`config.mk`:
```
export PLATFORM = asap7
export DESIGN_NAME = tt_um_bcd_display_shivam
export DESIGN_NICKNAME = d
export VERILOG_FILES = /design/src/rtl/tt_um_bcd_display_shivam.sv
export SDC_FILE = /design/constraint.sdc
export NUM_CORES = 1
export LEC_CHECK = 0
export BUFFER_PORTS_ARGS = -buffer_cell BUFx2_ASAP7_75t_R
export CAP_MARGIN = 10
export CORE_ASPECT_RATIO = 0.5
export CORE_MARGIN = 0.5
export CORE_UTILIZATION = 55
export CORNER = BC
export CTS_CLUSTER_DIAMETER = 20
export DETAILED_ROUTE_END_ITERATION = 8
export PLACE_DENSITY = 0.76
export SLEW_MARGIN = 20
export SYNTH_ARGS = -nofsm -noshare
export SYNTH_HDL_FRONTEND = slang
export SYNTH_SLANG_ARGS = --single-unit
```
`constraint.sdc`:
```
# times in ps, capacitances in fF
create_clock -name clk -period 250 [get_ports clk]
set_input_delay 50 -clock clk [delete_from_list [all_inputs] [get_ports clk]]
set_output_delay 50 -clock clk [all_outputs]
set_load 5 [all_outputs]
```
`src/rtl/tt_um_bcd_display_shivam.sv`:
```
// Binary-to-BCD/hex display back end: double-dabble converter feeding a 3-digit multiplexed 7-segment scanner.
// Optional build macro LEADING_ZERO_BLANK_EN blanks leading zeros of decimal digits 2 and 1.
module tt_um_bcd_display_shivam #(
  parameter int unsigned REFRESH_DIV = 1024
) (
  input  logic [7:0] ui_in,
  output logic [7:0] uo_out,
  input  logic [7:0] uio_in,
  output logic [7:0] uio_out,
  output logic [7:0] uio_oe,
  input  logic       ena,
  input  logic       clk,
  input  logic       rst_n
);

  typedef enum logic [1:0] {S_IDLE, S_SHIFT, S_UPDATE} state_t;

  localparam int unsigned PW = (REFRESH_DIV > 1) ? $clog2(REFRESH_DIV) : 1;
  localparam logic [PW-1:0] PRE_LAST = PW'(REFRESH_DIV - 1);

  state_t        r_state, w_state_nxt;
  logic [7:0]    r_bin, r_cap, w_bin_nxt;
  logic [11:0]   r_bcd, w_adj, w_bcd_nxt;
  logic [2:0]    r_cnt;
  logic          r_mode, r_strobe;
  // Digit register layout: [5] decimal point, [4] blank, [3:0] digit code
  logic [5:0]    r_d2, r_d1, r_d0, w_d2, w_d1, w_d0, w_dsel;
  logic [PW-1:0] r_pre;
  logic [1:0]    r_idx;
  logic [7:0]    r_seg, w_seg;
  logic [2:0]    r_en, w_en;
  logic          w_hold, w_blank2, w_blank1, w_unused;

  assign w_hold   = uio_in[7];
  assign w_unused = &{1'b0, uio_in[6:1]};

  function automatic logic [6:0] seg7(input logic [3:0] d);
    seg7 = '0;
    case (d)
      4'h0: seg7 = 7'h3F;  4'h1: seg7 = 7'h06;  4'h2: seg7 = 7'h5B;  4'h3: seg7 = 7'h4F;
      4'h4: seg7 = 7'h66;  4'h5: seg7 = 7'h6D;  4'h6: seg7 = 7'h7D;  4'h7: seg7 = 7'h07;
      4'h8: seg7 = 7'h7F;  4'h9: seg7 = 7'h6F;  4'hA: seg7 = 7'h77;  4'hB: seg7 = 7'h7C;
      4'hC: seg7 = 7'h39;  4'hD: seg7 = 7'h5E;  4'hE: seg7 = 7'h79;  4'hF: seg7 = 7'h71;
    endcase
  endfunction

  always_ff @(posedge clk or negedge rst_n) begin
    if (!rst_n)   r_state <= S_IDLE;
    else if (ena) r_state <= w_state_nxt;
  end

  always_comb begin
    w_state_nxt = r_state;
    case (r_state)
      S_IDLE:   if (!w_hold) w_state_nxt = S_SHIFT;
      S_SHIFT:  if (r_cnt == 3'd7) w_state_nxt = S_UPDATE;
      S_UPDATE: w_state_nxt = S_IDLE;
      default:  w_state_nxt = S_IDLE;
    endcase
  end

  // One double-dabble step: add 3 to nibbles >= 5, then shift {bcd, bin} left
  always_comb begin
    w_adj = r_bcd;
    for (int unsigned i = 0; i < 3; i++) begin
      if (r_bcd[4*i +: 4] >= 4'd5) w_adj[4*i +: 4] = r_bcd[4*i +: 4] + 4'd3;
    end
    w_bcd_nxt = {w_adj[10:0], r_bin[7]};
    w_bin_nxt = {r_bin[6:0], 1'b0};
  end

`ifdef LEADING_ZERO_BLANK_EN
  assign w_blank2 = (r_bcd[11:8] == 4'd0);
  assign w_blank1 = w_blank2 && (r_bcd[7:4] == 4'd0);
`else
  assign w_blank2 = 1'b0;
  assign w_blank1 = 1'b0;
`endif

  assign w_d2 = r_mode ? {2'b00, r_cap[7:4]} : {1'b0, w_blank2, r_bcd[11:8]};
  assign w_d1 = r_mode ? {2'b00, r_cap[3:0]} : {1'b0, w_blank1, r_bcd[7:4]};
  assign w_d0 = r_mode ? 6'b110000            : {2'b00, r_bcd[3:0]};

  always_ff @(posedge clk or negedge rst_n) begin
    if (!rst_n) begin
      r_bin    <= '0;
      r_cap    <= '0;
      r_bcd    <= '0;
      r_cnt    <= '0;
      r_mode   <= 1'b0;
      r_d2     <= '0;
      r_d1     <= '0;
      r_d0     <= '0;
      r_strobe <= 1'b0;
    end else if (ena) begin
      r_strobe <= (r_state == S_UPDATE);
      case (r_state)
        S_IDLE: if (!w_hold) begin
          r_bin  <= ui_in;
          r_cap  <= ui_in;
          r_mode <= uio_in[0];
          r_bcd  <= '0;
          r_cnt  <= '0;
        end
        S_SHIFT: begin
          r_bcd <= w_bcd_nxt;
          r_bin <= w_bin_nxt;
          r_cnt <= r_cnt + 3'd1;
        end
        S_UPDATE: begin
          r_d2 <= w_d2;
          r_d1 <= w_d1;
          r_d0 <= w_d0;
        end
        default: ;
      endcase
    end
  end

  always_comb begin
    w_dsel = r_d0;
    w_en   = 3'b001;
    case (r_idx)
      2'd1:    begin w_dsel = r_d1; w_en = 3'b010; end
      2'd2:    begin w_dsel = r_d2; w_en = 3'b100; end
      default: ;
    endcase
    w_seg = {w_dsel[5], w_dsel[4] ? 7'h00 : seg7(w_dsel[3:0])};
  end

  // Segments and enables are registered together so they switch on the same edge
  always_ff @(posedge clk or negedge rst_n) begin
    if (!rst_n) begin
      r_pre <= '0;
      r_idx <= '0;
      r_seg <= 8'h3F;
      r_en  <= 3'b001;
    end else if (ena) begin
      if (r_pre == PRE_LAST) begin
        r_pre <= '0;
        r_idx <= (r_idx == 2'd2) ? 2'd0 : r_idx + 2'd1;
      end else begin
        r_pre <= r_pre + PW'(1);
      end
      r_seg <= w_seg;
      r_en  <= w_en;
    end
  end

  assign uo_out  = r_seg;
  assign uio_out = {4'b0000, r_strobe, r_en};
  assign uio_oe  = 8'h0F;

endmodule

```
* Word level (Yosys, flattened, before mapping)
Memory sizes are Yosys's and may differ from the RTL's.
Cells that the tools add are included.
** Storage, ports and cells
- Flip-flop bits (word level) :: 76
- Memory bits (read-only) :: 112
- Bits of input ports :: 19
- Output and inout bits :: 24
- Logic and storage cells :: 60
- Memories :: 1
** Memory list
- (no name shown) :: depth 16, width 7, rd ports 1, clocked after memory_dff 0, wr ports 0, RTL line 39 : case (d)
** Operators by class
- $add $sub $neg :: 6
- Magnitude comparators :: 3
- Eq/ne operators :: 8
- Muxes and demuxes :: 20
- Bitwise gates (word level) :: 1
- Reduce and logical (&&, ||, !) cells :: 7
** Operator list (number)
- 12-bit case mux with 2 select lines :: 1
- 4-bit 2-to-1 mux :: 4
- 8-bit case mux with 2 select lines :: 1
- 4-bit by 3-bit >= comparator with 1-bit output (second input constant) :: 3
- 12-bit 2-to-1 mux :: 1
- 3-bit case mux with 2 select lines :: 2
- 6-bit case mux with 2 select lines :: 1
- 10-bit by 1-bit adder with 10-bit output (second input constant) :: 1
- 10-bit == test (second input constant) :: 1
- 10-bit 2-to-1 mux :: 1
- 3-bit AND reduction :: 3
- 4-bit by 2-bit adder with 4-bit output (second input constant) :: 2
- 8-bit 2-to-1 mux :: 1
- 7-bit 2-to-1 mux :: 1
- 2-bit 2-to-1 mux :: 3
- 3-bit 2-to-1 mux :: 2
- 6-bit 2-to-1 mux :: 1
- 2-bit by 1-bit == test with 1-bit output (second input constant) :: 2
- 2-bit == test (second input constant) :: 2
- 2-bit != test (second input constant) :: 2
- 2-bit case mux with 2 select lines :: 1
- 2-bit AND reduction :: 2
- 3-bit by 1-bit adder with 3-bit output (second input constant) :: 1
- 3-bit by 2-bit adder with 3-bit output (second input constant) :: 1
- 5 further kinds :: 5

* Longest topological paths before layout
Gate-level depths: netlist (run 1).
An unclocked memory read counts as a cell.
- Depth in word-level cells :: 4
- Depth in mapped cells :: 8
- Gate-level depth less buffers :: 6

* Least setup slack after synthesis (run 1)
No wires, ideal clock.
- Kind :: reg2reg
- From :: register r_pre[3]
- To :: register r_idx[0]
- Library setup time :: 14.6 ps
- Data arrival time :: 193.0 ps
- Data required time :: 235.4 ps
- Setup slack :: 42.3 ps
- Cell stages (with the launch flop) :: 7
- Clock period less this slack :: 207.7 ps
- Path through :: DFFASRHQNx1 -> OR2x2 -> OR5x1 -> OR4x2 -> NOR3x2 -> AND3x1 -> AO21x2
** On the way
- Longest elaborated chain between the ends :: 2
** RTL lines
- from (decl) :: RTL line 28 : logic [PW-1:0] r_pre;
- from (signal assigned) :: RTL line 143 : r_pre <= r_pre + PW'(1);
- 10-bit == test :: RTL line 139 : if (r_pre == PRE_LAST) begin
- 2-bit AND reduction (no source line)
- to (signal assigned) :: RTL line 141 : r_idx <= (r_idx == 2'd2) ? 2'd0 : r_idx + 2'd1;
- to (decl) :: RTL line 29 : logic [1:0] r_idx;
No other way between the ends.
A chain may end at the register's enable or synchronous reset.

* Final worst setup path (run 1)
- From :: register r_pre[3]
- To :: register r_idx[1]
Same word-level chain as after synthesis.

==> results.tsv, run 1 <==
stage	metric	value	unit
pwr	seq_power_share	40.1	%
sta	finalCriticalPeriod	222	ps
cts	cts_resized	0	
logic_synthesis	synth_area_leaders	DFFASRHQNx1 (49%), AO21x1 (6.2%), NAND2x1 (6.1%), OA211x2 (5.7%), BUFx2 (3.7%)	
place	pre_cts_slack	30.7	ps
hold_path	min_path_type	input port to asynchronous set/reset pin	
logic_synthesis	netlist_instances	380	
worst_setup_path	worstPathMaxFanout	5	
worst_setup_path	reg2reg_from	r_pre[3]$_DFFE_PN0P_	
detailed_routing	drt-m2-wl	370	um
logic_synthesis	synth_top_area_share	49.0	%
worst_setup_path	timing.critical_path.cells	OR2x2 > OR5x1 > OR4x2 > NOR3x2 > AND3x1 > AO21x2	
global_route	grt_pass1_wl	1.52	mm
pwr	clkPwrFrac	14.7	%
logic_synthesis	synth_cell_type_count	34	
floorplan	die_area	122	um2
detailed_routing	drcViolationCount	0	
sta	rsz0062_at_grt	no	
sta	fin_tns_setup	0	ps
pwr	swShare	39.2	%
sta	skew	2.68	ps
detailed_routing	routed.top_layer	M5	
final_layout	nets	491	
cts	cts_setup_buffers	0	
detailed_routing	finalWirelength	905	um
logic_synthesis	yosysMostFrequentCell	DFFASRHQNx1	
worst_setup_path	slowest_stage	DFFASRHQNx1	
worst_setup_path	reg2reg_slack	28	ps
worst_setup_path	rr_endpoint	r_idx[1]$_DFFE_PN0P_	
sta	hold_viol_final	0	
logic_synthesis	yosys_warnings	1	
worst_setup_path	slowest_delay	51	ps
global_route	grt_use_total	9.63	%
place	hpwl	650	um
pwr	pwr-share-comb	45.2	%
worst_setup_path	cp.buffers_inverters	0	
worst_setup_path	critical_path_arrival	255	ps
detailed_routing	drt_iter0_drc	90	
pwr	p_leak	29.5	nW
final_layout	drive_above_1_share	23.7	%
sta	finalSetupViolCount	0	
cts	clkSlewWorstSetupHoldPaths	17	ps
cts	cts_tree	done	
pwr	intPower	0.00125	W
floorplan	num_rows	26	
detailed_routing	drtAntennaViolNets	0	
logic_synthesis	syn_area	54.9	um2
cts	root_buffer	BUFx4	
cts	numCtsBuffers	9	
logic_synthesis	ys_seq_area_share	49.0	%
worst_setup_path	critical_path_class	flip-flop to flip-flop	
sta	finalCritPeriodShare	89.0	%
logic_synthesis	synth_top_flop_cell	DFFASRHQNx1	
logic_synthesis	synth_common_cells	DFFASRHQNx1 (71), INVx1 (46), AO21x1 (39), NAND2x1 (38), BUFx2 (28)	
worst_setup_path	cp.required	283	ps
floorplan	fp.dieH	8.07	um
final_layout	diodes	0	
final_layout	synthToLayoutAreaGrowth	12.4	%
pwr	switchingPower	0.000805	W
floorplan	initial_core_util	55.5	%
detailed_routing	dr.pass1.iters	3	
sta	final.setup.worst_slack	27.5	ps
job	cap_violations	0	
detailed_routing	m4_length	86	um
logic_synthesis	synth.avg_cell_area	0.145	um2
worst_setup_path	reg2regPathDepth	6	
worst_setup_path	end_kind	flip-flop	
pwr	powerDensity	33300	nW/um2
detailed_routing	routed-wl-m3	432	um
global_route	grt-ovfl-total	0	
detailed_routing	viasPerCell	6.88	
cts	cts_hold_buffers	0	
place	port_buffers	24	
place	gp_congestion	0.592	
floorplan	core_area	98.9	um2
logic_synthesis	synth_top_cell_by_area	DFFASRHQNx1	
global_route	grt_max_degree	58	
worst_setup_path	crit_family	simple AND/OR/NAND/NOR gates	
floorplan	die_w	15.1	um
detailed_routing	detail_route.wl_per_cell	1.71	um
pwr	ir_drop	6390	uV
logic_synthesis	synth-async-reset-ratio	100	%
sta	tightest_slew	116	ps
cts	htreeDepth	3	
sta	max_freq	4500	MHz
floorplan	ios	43	
sta	slew_headroom	63.9	%
worst_setup_path	crit_end	r_idx[1]$_DFFE_PN0P_	
cts	clk_path_buf_depth	2	
detailed_routing	num_vias	3635	
outcome	outcome	finished, final reports clean	
cts	clk_latency	46	ps
logic_synthesis	ys_ff_latch	71	
worst_setup_path	critPathLaunchType	flip-flop	
global_route	grt_pass1_vias	3216	
sta	drv_slew	0	
cts	clock_sinks	71	
worst_setup_path	crit_cells	6	
worst_setup_path	critical_path.startpoint	r_pre[3]$_DFFE_PN0P_	
## flip-flops by register name (all words and copies together), names as in the netlist, 4 cells and up
signal  count
r_d1        4
r_cap       8
r_d2        4
r_bcd      12
r_d0        5
uo_out      8
r_pre      10
r_bin       8
## worst min-delay path by stage
stage,start,slack (ps),end,cells past startpoint
after floorplan,rst_n,24,r_en[0]$_DFFE_PN1P_,0
after global placement,r_bin[5]$_DFFE_PN0P_,38,r_bin[5]$_DFFE_PN0P_,1
after detailed placement,r_bin[6]$_DFFE_PN0P_,39,r_bin[6]$_DFFE_PN0P_,1
after CTS,rst_n,9,r_pre[8]$_DFFE_PN0P_,1
after global routing,rst_n,7,uo_out[7]$_DFFE_PN0P_,1
final,rst_n,9,uo_out[7]$_DFFE_PN0P_,1
## stage by stage
step,util (%),std cells,hold WS (ps),instance area (um2),total power [W]
floorplan,-,461,24.2,58.5,0.00166
global placement,60.7,513,38.0,60.1,0.00174
detailed placement,60.7,513,38.7,60.1,0.00176
CTS,62.4,528,8.68,61.8,0.00206
global route,62.4,528,6.69,61.8,0.00213
finish,62.4,528,8.77,61.8,0.00205
## power by group through the flow
stage / combinational, W / sequential (W) / clock, W
after floorplan: 0.000862 / 0.000793 / 0
after global placement: 0.000915 / 0.000829 / 0
after detailed placement: 0.000925 / 0.000833 / 0
after CTS: 0.000926 / 0.000823 / 0.000306
after global routing: 0.000972 / 0.000836 / 0.000317
final: 0.000928 / 0.000824 / 0.000302
## worst reg2reg max path: stages (launching register included)
cell and delay [ps]:
DFFASRHQNx1 51, OR2x2 21, OR5x1 46, OR4x2 44
NOR3x2 16, AND3x1 20, AO21x2 12
## final cells by class
type                            count  area (um2)
Multi-Input combinational cell    228        23.4
Clock inverter                      2       0.160
Tap cell                           52        1.52
Clock buffer                       13        1.53
Tie cell                           83        3.63
Timing Repair Buffer               31        2.48
Inverter                           48        2.16
Sequential cell                    71        26.9
Fill cell                         529        37.2
## cells in the final DEF (no fill, tap or decap), types with 3 or more instances in the layout
| cell | instances |
|---|---|
| XOR2x2 | 7 |
| BUFx3 | 5 |
| AO32x1 | 15 |
| TIEHIx1 | 75 |
| BUFx2 | 26 |
| BUFx4 | 9 |
| TIELOx1 | 8 |
| AND2x2 | 5 |
| AO21x1 | 39 |
| OR5x1 | 3 |
| INVx1 | 46 |
| AND3x1 | 9 |
| OA211x2 | 27 |
| DFFASRHQNx1 | 71 |
| NOR2x1 | 22 |
| OR2x2 | 7 |
| OA21x2 | 10 |
| INVx3 | 3 |
| OR3x1 | 11 |
| AOI21x1 | 10 |
| OAI21x1 | 7 |
| XNOR2x2 | 3 |
| NAND2x1 | 38 |
## routing by layer
layer  up-vias  track usage [%]
M4          20             3.19
M1        1381                -
M7           -                0
M2        2054             24.3
M3         180             17.6
M5           0             2.39
M6           0                0
## kinds of logic after synthesis
group / count (synthesis) / share of synthesized area (%)
other: 2 / 0.159
xor gates and xnor gates: 10 / 2.92
AOI/OAI and AO/OA: 116 / 22.5
and+or+nand+nor: 101 / 16.9
buffers and inverters: 79 / 8.28
adders and majority gates: 1 / 0.239
DFF: 71 / 49.0
No activity file was read; power rests on OpenSTA's default activity.
==> inputs of run 2 (changes only) <==
Settings changed: CELL_PAD_IN_SITES_DETAIL_PLACEMENT set to 0, CELL_PAD_IN_SITES_GLOBAL_PLACEMENT set to 2, CORE_UTILIZATION 55 to 40, PLACE_DENSITY 0.76 to 0.8.
==> results.tsv, run 2 (synthesis gave the netlist of run 1 again) <==
stage	metric	value	unit	change
final_layout	diodes	0		unchanged
cts	clk_path_buf_depth	2		unchanged
sta	slew_headroom	63.4	%	-0.43 points
pwr	intPower	0.00129	W	+3.2%
detailed_routing	detail_route.wl_per_cell	1.81	um	+5.6%
place	dp_cells	523		+1.9%
detailed_routing	drtAntennaViolNets	0		unchanged
hold_path	min_path_type	input port to flip-flop		
pwr	pwr-share-comb	44.1	%	-1.1 points
cts	numCtsBuffers	9		unchanged
final_layout	largest_reg_flops	12		unchanged
worst_setup_path	reg2reg_from	r_idx[1]$_DFFE_PN0P_		
floorplan	core_area	134	um2	+35%
detailed_routing	m4_length	81	um	-5.8%
sta	finalSetupViolCount	0		unchanged
sta	max_freq	4530	MHz	+0.85%
detailed_routing	drcViolationCount	0		unchanged
pwr	ir_drop	10600	uV	+65%
worst_setup_path	worstPathMaxFanout	12		+7
global_route	grt_max_degree	35		-40%
sta	tightest_slew	117	ps	+1.37 ps
cts	cts_hold_buffers	0		unchanged
detailed_routing	num_vias	3559		-2.1%
detailed_routing	drt_iter0_drc	83		-7.8%
global_route	grt_pass1_wl	1.58	mm	+4.6%
floorplan	initial_core_util	41.0	%	-14 points
global_route	grt-ovfl-total	0		unchanged
cts	cts_tree	done		
sta	drv_slew	0		unchanged
detailed_routing	viasPerCell	6.60		-4.1%
cts	htreeDepth	3		unchanged
pwr	seq_power_share	39.0	%	-1.1 points
global_route	grt_pass1_vias	3227		+0.34%
cts	cts_setup_buffers	0		unchanged
floorplan	ios	43		unchanged
worst_setup_path	end_kind	flip-flop		
job	cap_violations	0		unchanged
place	gp_congestion	0.525		-11%
sta	finalCriticalPeriod	221	ps	-1.88 ps
final_layout	final_common_cell	TIEHIx1		
detailed_routing	drt-m2-wl	445	um	+20%
sta	skew	3.17	ps	+0.490 ps
place	hpwl	699	um	+7.5%
floorplan	num_rows	30		+15%
global_route	grt_use_total	7.78	%	-1.9 points
final_layout	top_regs	r_bcd x12, r_pre x10		
cts	cts_resized	0		unchanged
detailed_routing	finalWirelength	976	um	+7.8%
sta	fin_tns_setup	0	ps	unchanged
sta	finalCritPeriodShare	88.2	%	-0.75 points
worst_setup_path	critical_path.startpoint	r_idx[1]$_DFFE_PN0P_		
floorplan	die_area	163	um2	+34%
final_layout	layout_common_cells	TIEHIx1 (75), DFFASRHQNx1 (71), INVx1 (46)		
cts	clkSlewWorstSetupHoldPaths	18	ps	about the same
cts	clock_sinks	71		unchanged
sta	hold_viol_final	0		unchanged
pwr	powerDensity	33600	nW/um2	+1.2%
cts	clk_latency	47	ps	about the same
worst_setup_path	critical_path_arrival	255	ps	about the same
final_layout	drive_above_1_share	24.2	%	+0.48 points
worst_setup_path	critPathLaunchType	flip-flop		
final_layout	synthToLayoutAreaGrowth	13.9	%	
detailed_routing	dr.pass1.iters	4		+1
detailed_routing	routed-wl-m3	437	um	+1.2%
worst_setup_path	cp.required	284	ps	about the same
cts	root_buffer	BUFx4		
pwr	clkPwrFrac	16.9	%	+2.2 points
floorplan	die_w	17.6	um	+16%
final_layout	nets	493		+0.41%
sta	rsz0062_at_grt	no		
outcome	outcome	finished, final reports clean		
pwr	switchingPower	0.000814	W	+1.2%
worst_setup_path	critical_path_class	flip-flop to flip-flop		
final_layout	largest_register	r_bcd		
place	port_buffers	24		unchanged
pwr	p_leak	30.1	nW	+2.0%
pwr	swShare	38.7	%	-0.47 points
final_layout	final_cells	539		+2.1%
hold_path	hp-start	ui_in[0]		
floorplan	fp.dieH	9.29	um	+15%
-- run 2: per-layer routing --
layer	GRT usage (%)	vias up	part of all wire, %
M5	1.45	0	1.2
M3	13.8	156	45
M7	0	-	0
M1	-	1386	-
M4	2.63	18	8.3
M6	0	0	0
M2	20.5	1999	46
-- run 2: per-stage QoR --
step	hold WS [ps]	worst slack (ps)	area (um2)	utilization, %	total power, W
after floorplan	24.2	42.3	58.5	-	0.00166
after CTS	12.9	29.4	62.6	46.7	0.00211
after global placement	38.0	31.8	60.5	45.2	0.00176
after global routing	11.7	22.1	62.6	46.7	0.00218
final	14.7	29.4	62.6	46.7	0.00210
after detailed placement	38.6	31.9	60.5	45.2	0.00176
-- run 2: worst max-delay path, cell delays in order, from the launching register on --
cell         delay (ps)
DFFASRHQNx1          65
INVx3                13
OA211x2              32
NOR2x1               32
OR2x2                27
AO221x1              18
OA211x2              19
-- run 2: path summary, 6_finish.rpt --
check | to | slack, ps | cells past startpoint
worst max-delay path | uo_out[0]$_DFFE_PN1P_ | 29 | 6
worst min-delay path | r_cap[0]$_DFFE_PN0P_ | 15 | 2
worst max register to register | uo_out[0]$_DFFE_PN1P_ | 29 | 6
worst min register to register | r_bin[2]$_DFFE_PN0P_ | 39 | 1
max in group asynchronous | r_pre[8]$_DFFE_PN0P_ | 170 | 2
min in group asynchronous | r_d0[2]$_DFFE_PN0P_ | 17 | 1
-- run 2: cell type report --
class / count / area [um2]
clock buffer: 14 / 1.87
clock inverter: 2 / 0.204
fill: 732 / 71.3
inverter: 48 / 2.16
multi-input combinational: 228 / 23.4
sequential: 71 / 26.9
tap: 60 / 1.75
tie: 83 / 3.63
timing repair buffer: 33 / 2.65
-- run 2: power groups by stage --
stage	clock network, W	registers, W	logic, W
after floorplan	0	0.000793	0.000862
after global placement	0	0.000831	0.000928
after detailed placement	0	0.000832	0.000931
after CTS	0.000361	0.000820	0.000933
after global routing	0.000373	0.000831	0.000980
final	0.000357	0.000820	0.000928
==> inputs of run 3 (changes only) <==
Settings changed: PLACE_DENSITY 0.8 to unset, PLACE_DENSITY_LB_ADDON set to 0.2.
==> results.tsv, run 3 (synthesis gave the netlist of run 1 again) <==
stage	metric	value	unit	change
cts	htreeDepth	3		unchanged
cts	clkSlewWorstSetupHoldPaths	17	ps	about the same
cts	cts_setup_buffers	0		unchanged
final_layout	diodes	0		unchanged
global_route	grt_use_total	7.94	%	+0.17 points
floorplan	die_area	163	um2	unchanged
final_layout	layout_common_cells	TIEHIx1 (75), DFFASRHQNx1 (71), INVx1 (46)		
pwr	swShare	38.5	%	-0.18 points
cts	clock_sinks	71		unchanged
final_layout	final_common_cell	TIEHIx1		
worst_setup_path	end_kind	flip-flop		
detailed_routing	m4_length	90	um	+11%
detailed_routing	drtAntennaViolNets	0		unchanged
worst_setup_path	reg2regPathDepth	7		+1
pwr	p_leak	29.9	nW	-0.67%
job	cap_violations	0		unchanged
sta	drv_slew	0		unchanged
cts	cts_hold_buffers	0		unchanged
global_route	grt-ovfl-total	0		unchanged
worst_setup_path	rr_endpoint	uo_out[0]$_DFFE_PN1P_		
sta	final.setup.worst_slack	28.7	ps	-0.702 ps
final_layout	largest_register	r_bcd		
cts	clk_path_buf_depth	2		unchanged
sta	rsz0062_at_grt	no		
pwr	seq_power_share	39.1	%	about the same
worst_setup_path	critical_path_arrival	265	ps	+11 ps
detailed_routing	dr.pass1.iters	3		-1
pwr	intPower	0.00129	W	-0.13%
pwr	switchingPower	0.000807	W	-0.87%
detailed_routing	num_vias	3614		+1.5%
place	hpwl	740	um	+5.8%
detailed_routing	drt-m2-wl	427	um	-4.0%
floorplan	ios	43		unchanged
global_route	grt_pass1_wl	1.64	mm	+3.5%
hold_path	min_path_type	input port to asynchronous set/reset pin		
floorplan	num_rows	30		unchanged
sta	max_freq	4520	MHz	-0.32%
sta	finalCritPeriodShare	88.5	%	+0.28 points
worst_setup_path	critical_path_class	flip-flop to flip-flop		
cts	cts_resized	0		unchanged
global_route	grt_max_degree	31		-11%
detailed_routing	detail_route.wl_per_cell	1.84	um	+1.8%
final_layout	drive_above_1_share	24.1	%	-0.16 points
sta	finalSetupViolCount	0		unchanged
detailed_routing	drt_iter0_drc	58		-30%
sta	whs	11.9	ps	-2.81 ps
pwr	pwr-share-comb	44.5	%	+0.4 points
place	gp_congestion	0.557		+6.0%
worst_setup_path	worstPathMaxFanout	20		+8
sta	slew_headroom	63.6	%	+0.17 points
pwr	powerDensity	33600	nW/um2	about the same
final_layout	nets	492		-0.20%
floorplan	fp.dieH	9.29	um	unchanged
final_layout	synthToLayoutAreaGrowth	13.5	%	
worst_setup_path	reg2reg_from	r_idx[0]$_DFFE_PN0P_		
detailed_routing	viasPerCell	6.72		+1.7%
final_layout	largest_reg_flops	12		unchanged
sta	fin_tns_setup	0	ps	unchanged
cts	cts_tree	done		
detailed_routing	finalWirelength	992	um	+1.6%
place	port_buffers	24		unchanged
pwr	ir_drop	9010	uV	-15%
worst_setup_path	critPathLaunchType	flip-flop		
sta	hold_viol_final	0		unchanged
cts	numCtsBuffers	9		unchanged
pwr	clkPwrFrac	16.4	%	-0.5 points
worst_setup_path	reg2reg_slack	29	ps	about the same
sta	skew	2.76	ps	-0.406 ps
detailed_routing	routed-wl-m3	460	um	+5.3%
cts	root_buffer	BUFx4		
floorplan	die_w	17.6	um	unchanged
sta	tightest_slew	116	ps	-0.550 ps
floorplan	core_area	134	um2	unchanged
final_layout	top_regs	r_bcd x12, r_pre x10		
outcome	outcome	finished, final reports clean		
worst_setup_path	cp.required	294	ps	+10 ps
sta	finalCriticalPeriod	221	ps	+0.702 ps
place	pre_cts_slack	26.5	ps	-5.47 ps
floorplan	initial_core_util	41.0	%	unchanged
detailed_routing	drcViolationCount	0		unchanged
global_route	grt_pass1_vias	3393		+5.1%
cts	clk_latency	47	ps	about the same
run 3: cell count changes in the layout (fill, tap and decap cells not counted), sizes merged:
cell / change
INV: -1
run 3: routing by layer:
metal  global-route usage (%)  vias to the layer above  share of wire (%)
M1                          -                     1384                  -
M2                       19.6                     2041                 43
M3                       14.8                      169                 46
M4                       3.24                       20                9.1
M5                       1.50                        0                1.2
M6                          0                        0                  0
M7                          0                        -                  0
run 3: through the flow:
| stage | cell area (um2) | cells | power, W | utilization [%] |
|---|---|---|---|---|
| floorplan | 58.5 | 461 | 0.00166 | - |
| finish | 62.4 | 538 | 0.00210 | 46.6 |
| global route | 62.4 | 538 | 0.00217 | 46.6 |
| global placement | 60.3 | 522 | 0.00174 | 45.1 |
| detailed placement | 60.3 | 522 | 0.00176 | 45.1 |
| CTS | 62.4 | 538 | 0.00210 | 46.6 |
run 3: critical path, cell delays in order, from the launching register on:
cell	delay (ps)
DFFASRHQNx1	40
BUFx3	26
NAND2x1	15
OA211x2	23
NOR2x1	29
OR4x1	36
OR2x2	17
OA211x2	26
run 3: how the worst max path moves through the flow:
stage                                  endpoint                  from  depth (start not counted)
after floorplan            r_idx[0]$_DFFE_PN0P_  r_pre[3]$_DFFE_PN0P_                          6
after global placement     r_idx[1]$_DFFE_PN0P_                   ena                          7
after detailed placement   r_idx[0]$_DFFE_PN0P_                   ena                          7
after CTS                 uo_out[0]$_DFFE_PN1P_  r_idx[0]$_DFFE_PN0P_                          7
after global routing      uo_out[0]$_DFFE_PN1P_  r_idx[0]$_DFFE_PN0P_                          7
final                     uo_out[0]$_DFFE_PN1P_  r_idx[0]$_DFFE_PN0P_                          7
run 3: power groups by stage:
stage | registers, W | clock network (W) | logic, W
after global routing | 0.000832 | 0.000361 | 0.000980
final | 0.000819 | 0.000343 | 0.000933
after detailed placement | 0.000832 | 0 | 0.000932
after CTS | 0.000820 | 0.000349 | 0.000936
after global placement | 0.000825 | 0 | 0.000919
after floorplan | 0.000793 | 0 | 0.000862
run 3: area by class of cell:
type	count	area, um2
clock buffers	15	1.94
clock inverters	1	0.0729
fillers	704	71.5
inverters	48	2.16
multi-input cells	228	23.4
flip-flops and latches	71	26.9
well taps	60	1.75
tie cells	83	3.63
repair buffers	32	2.51
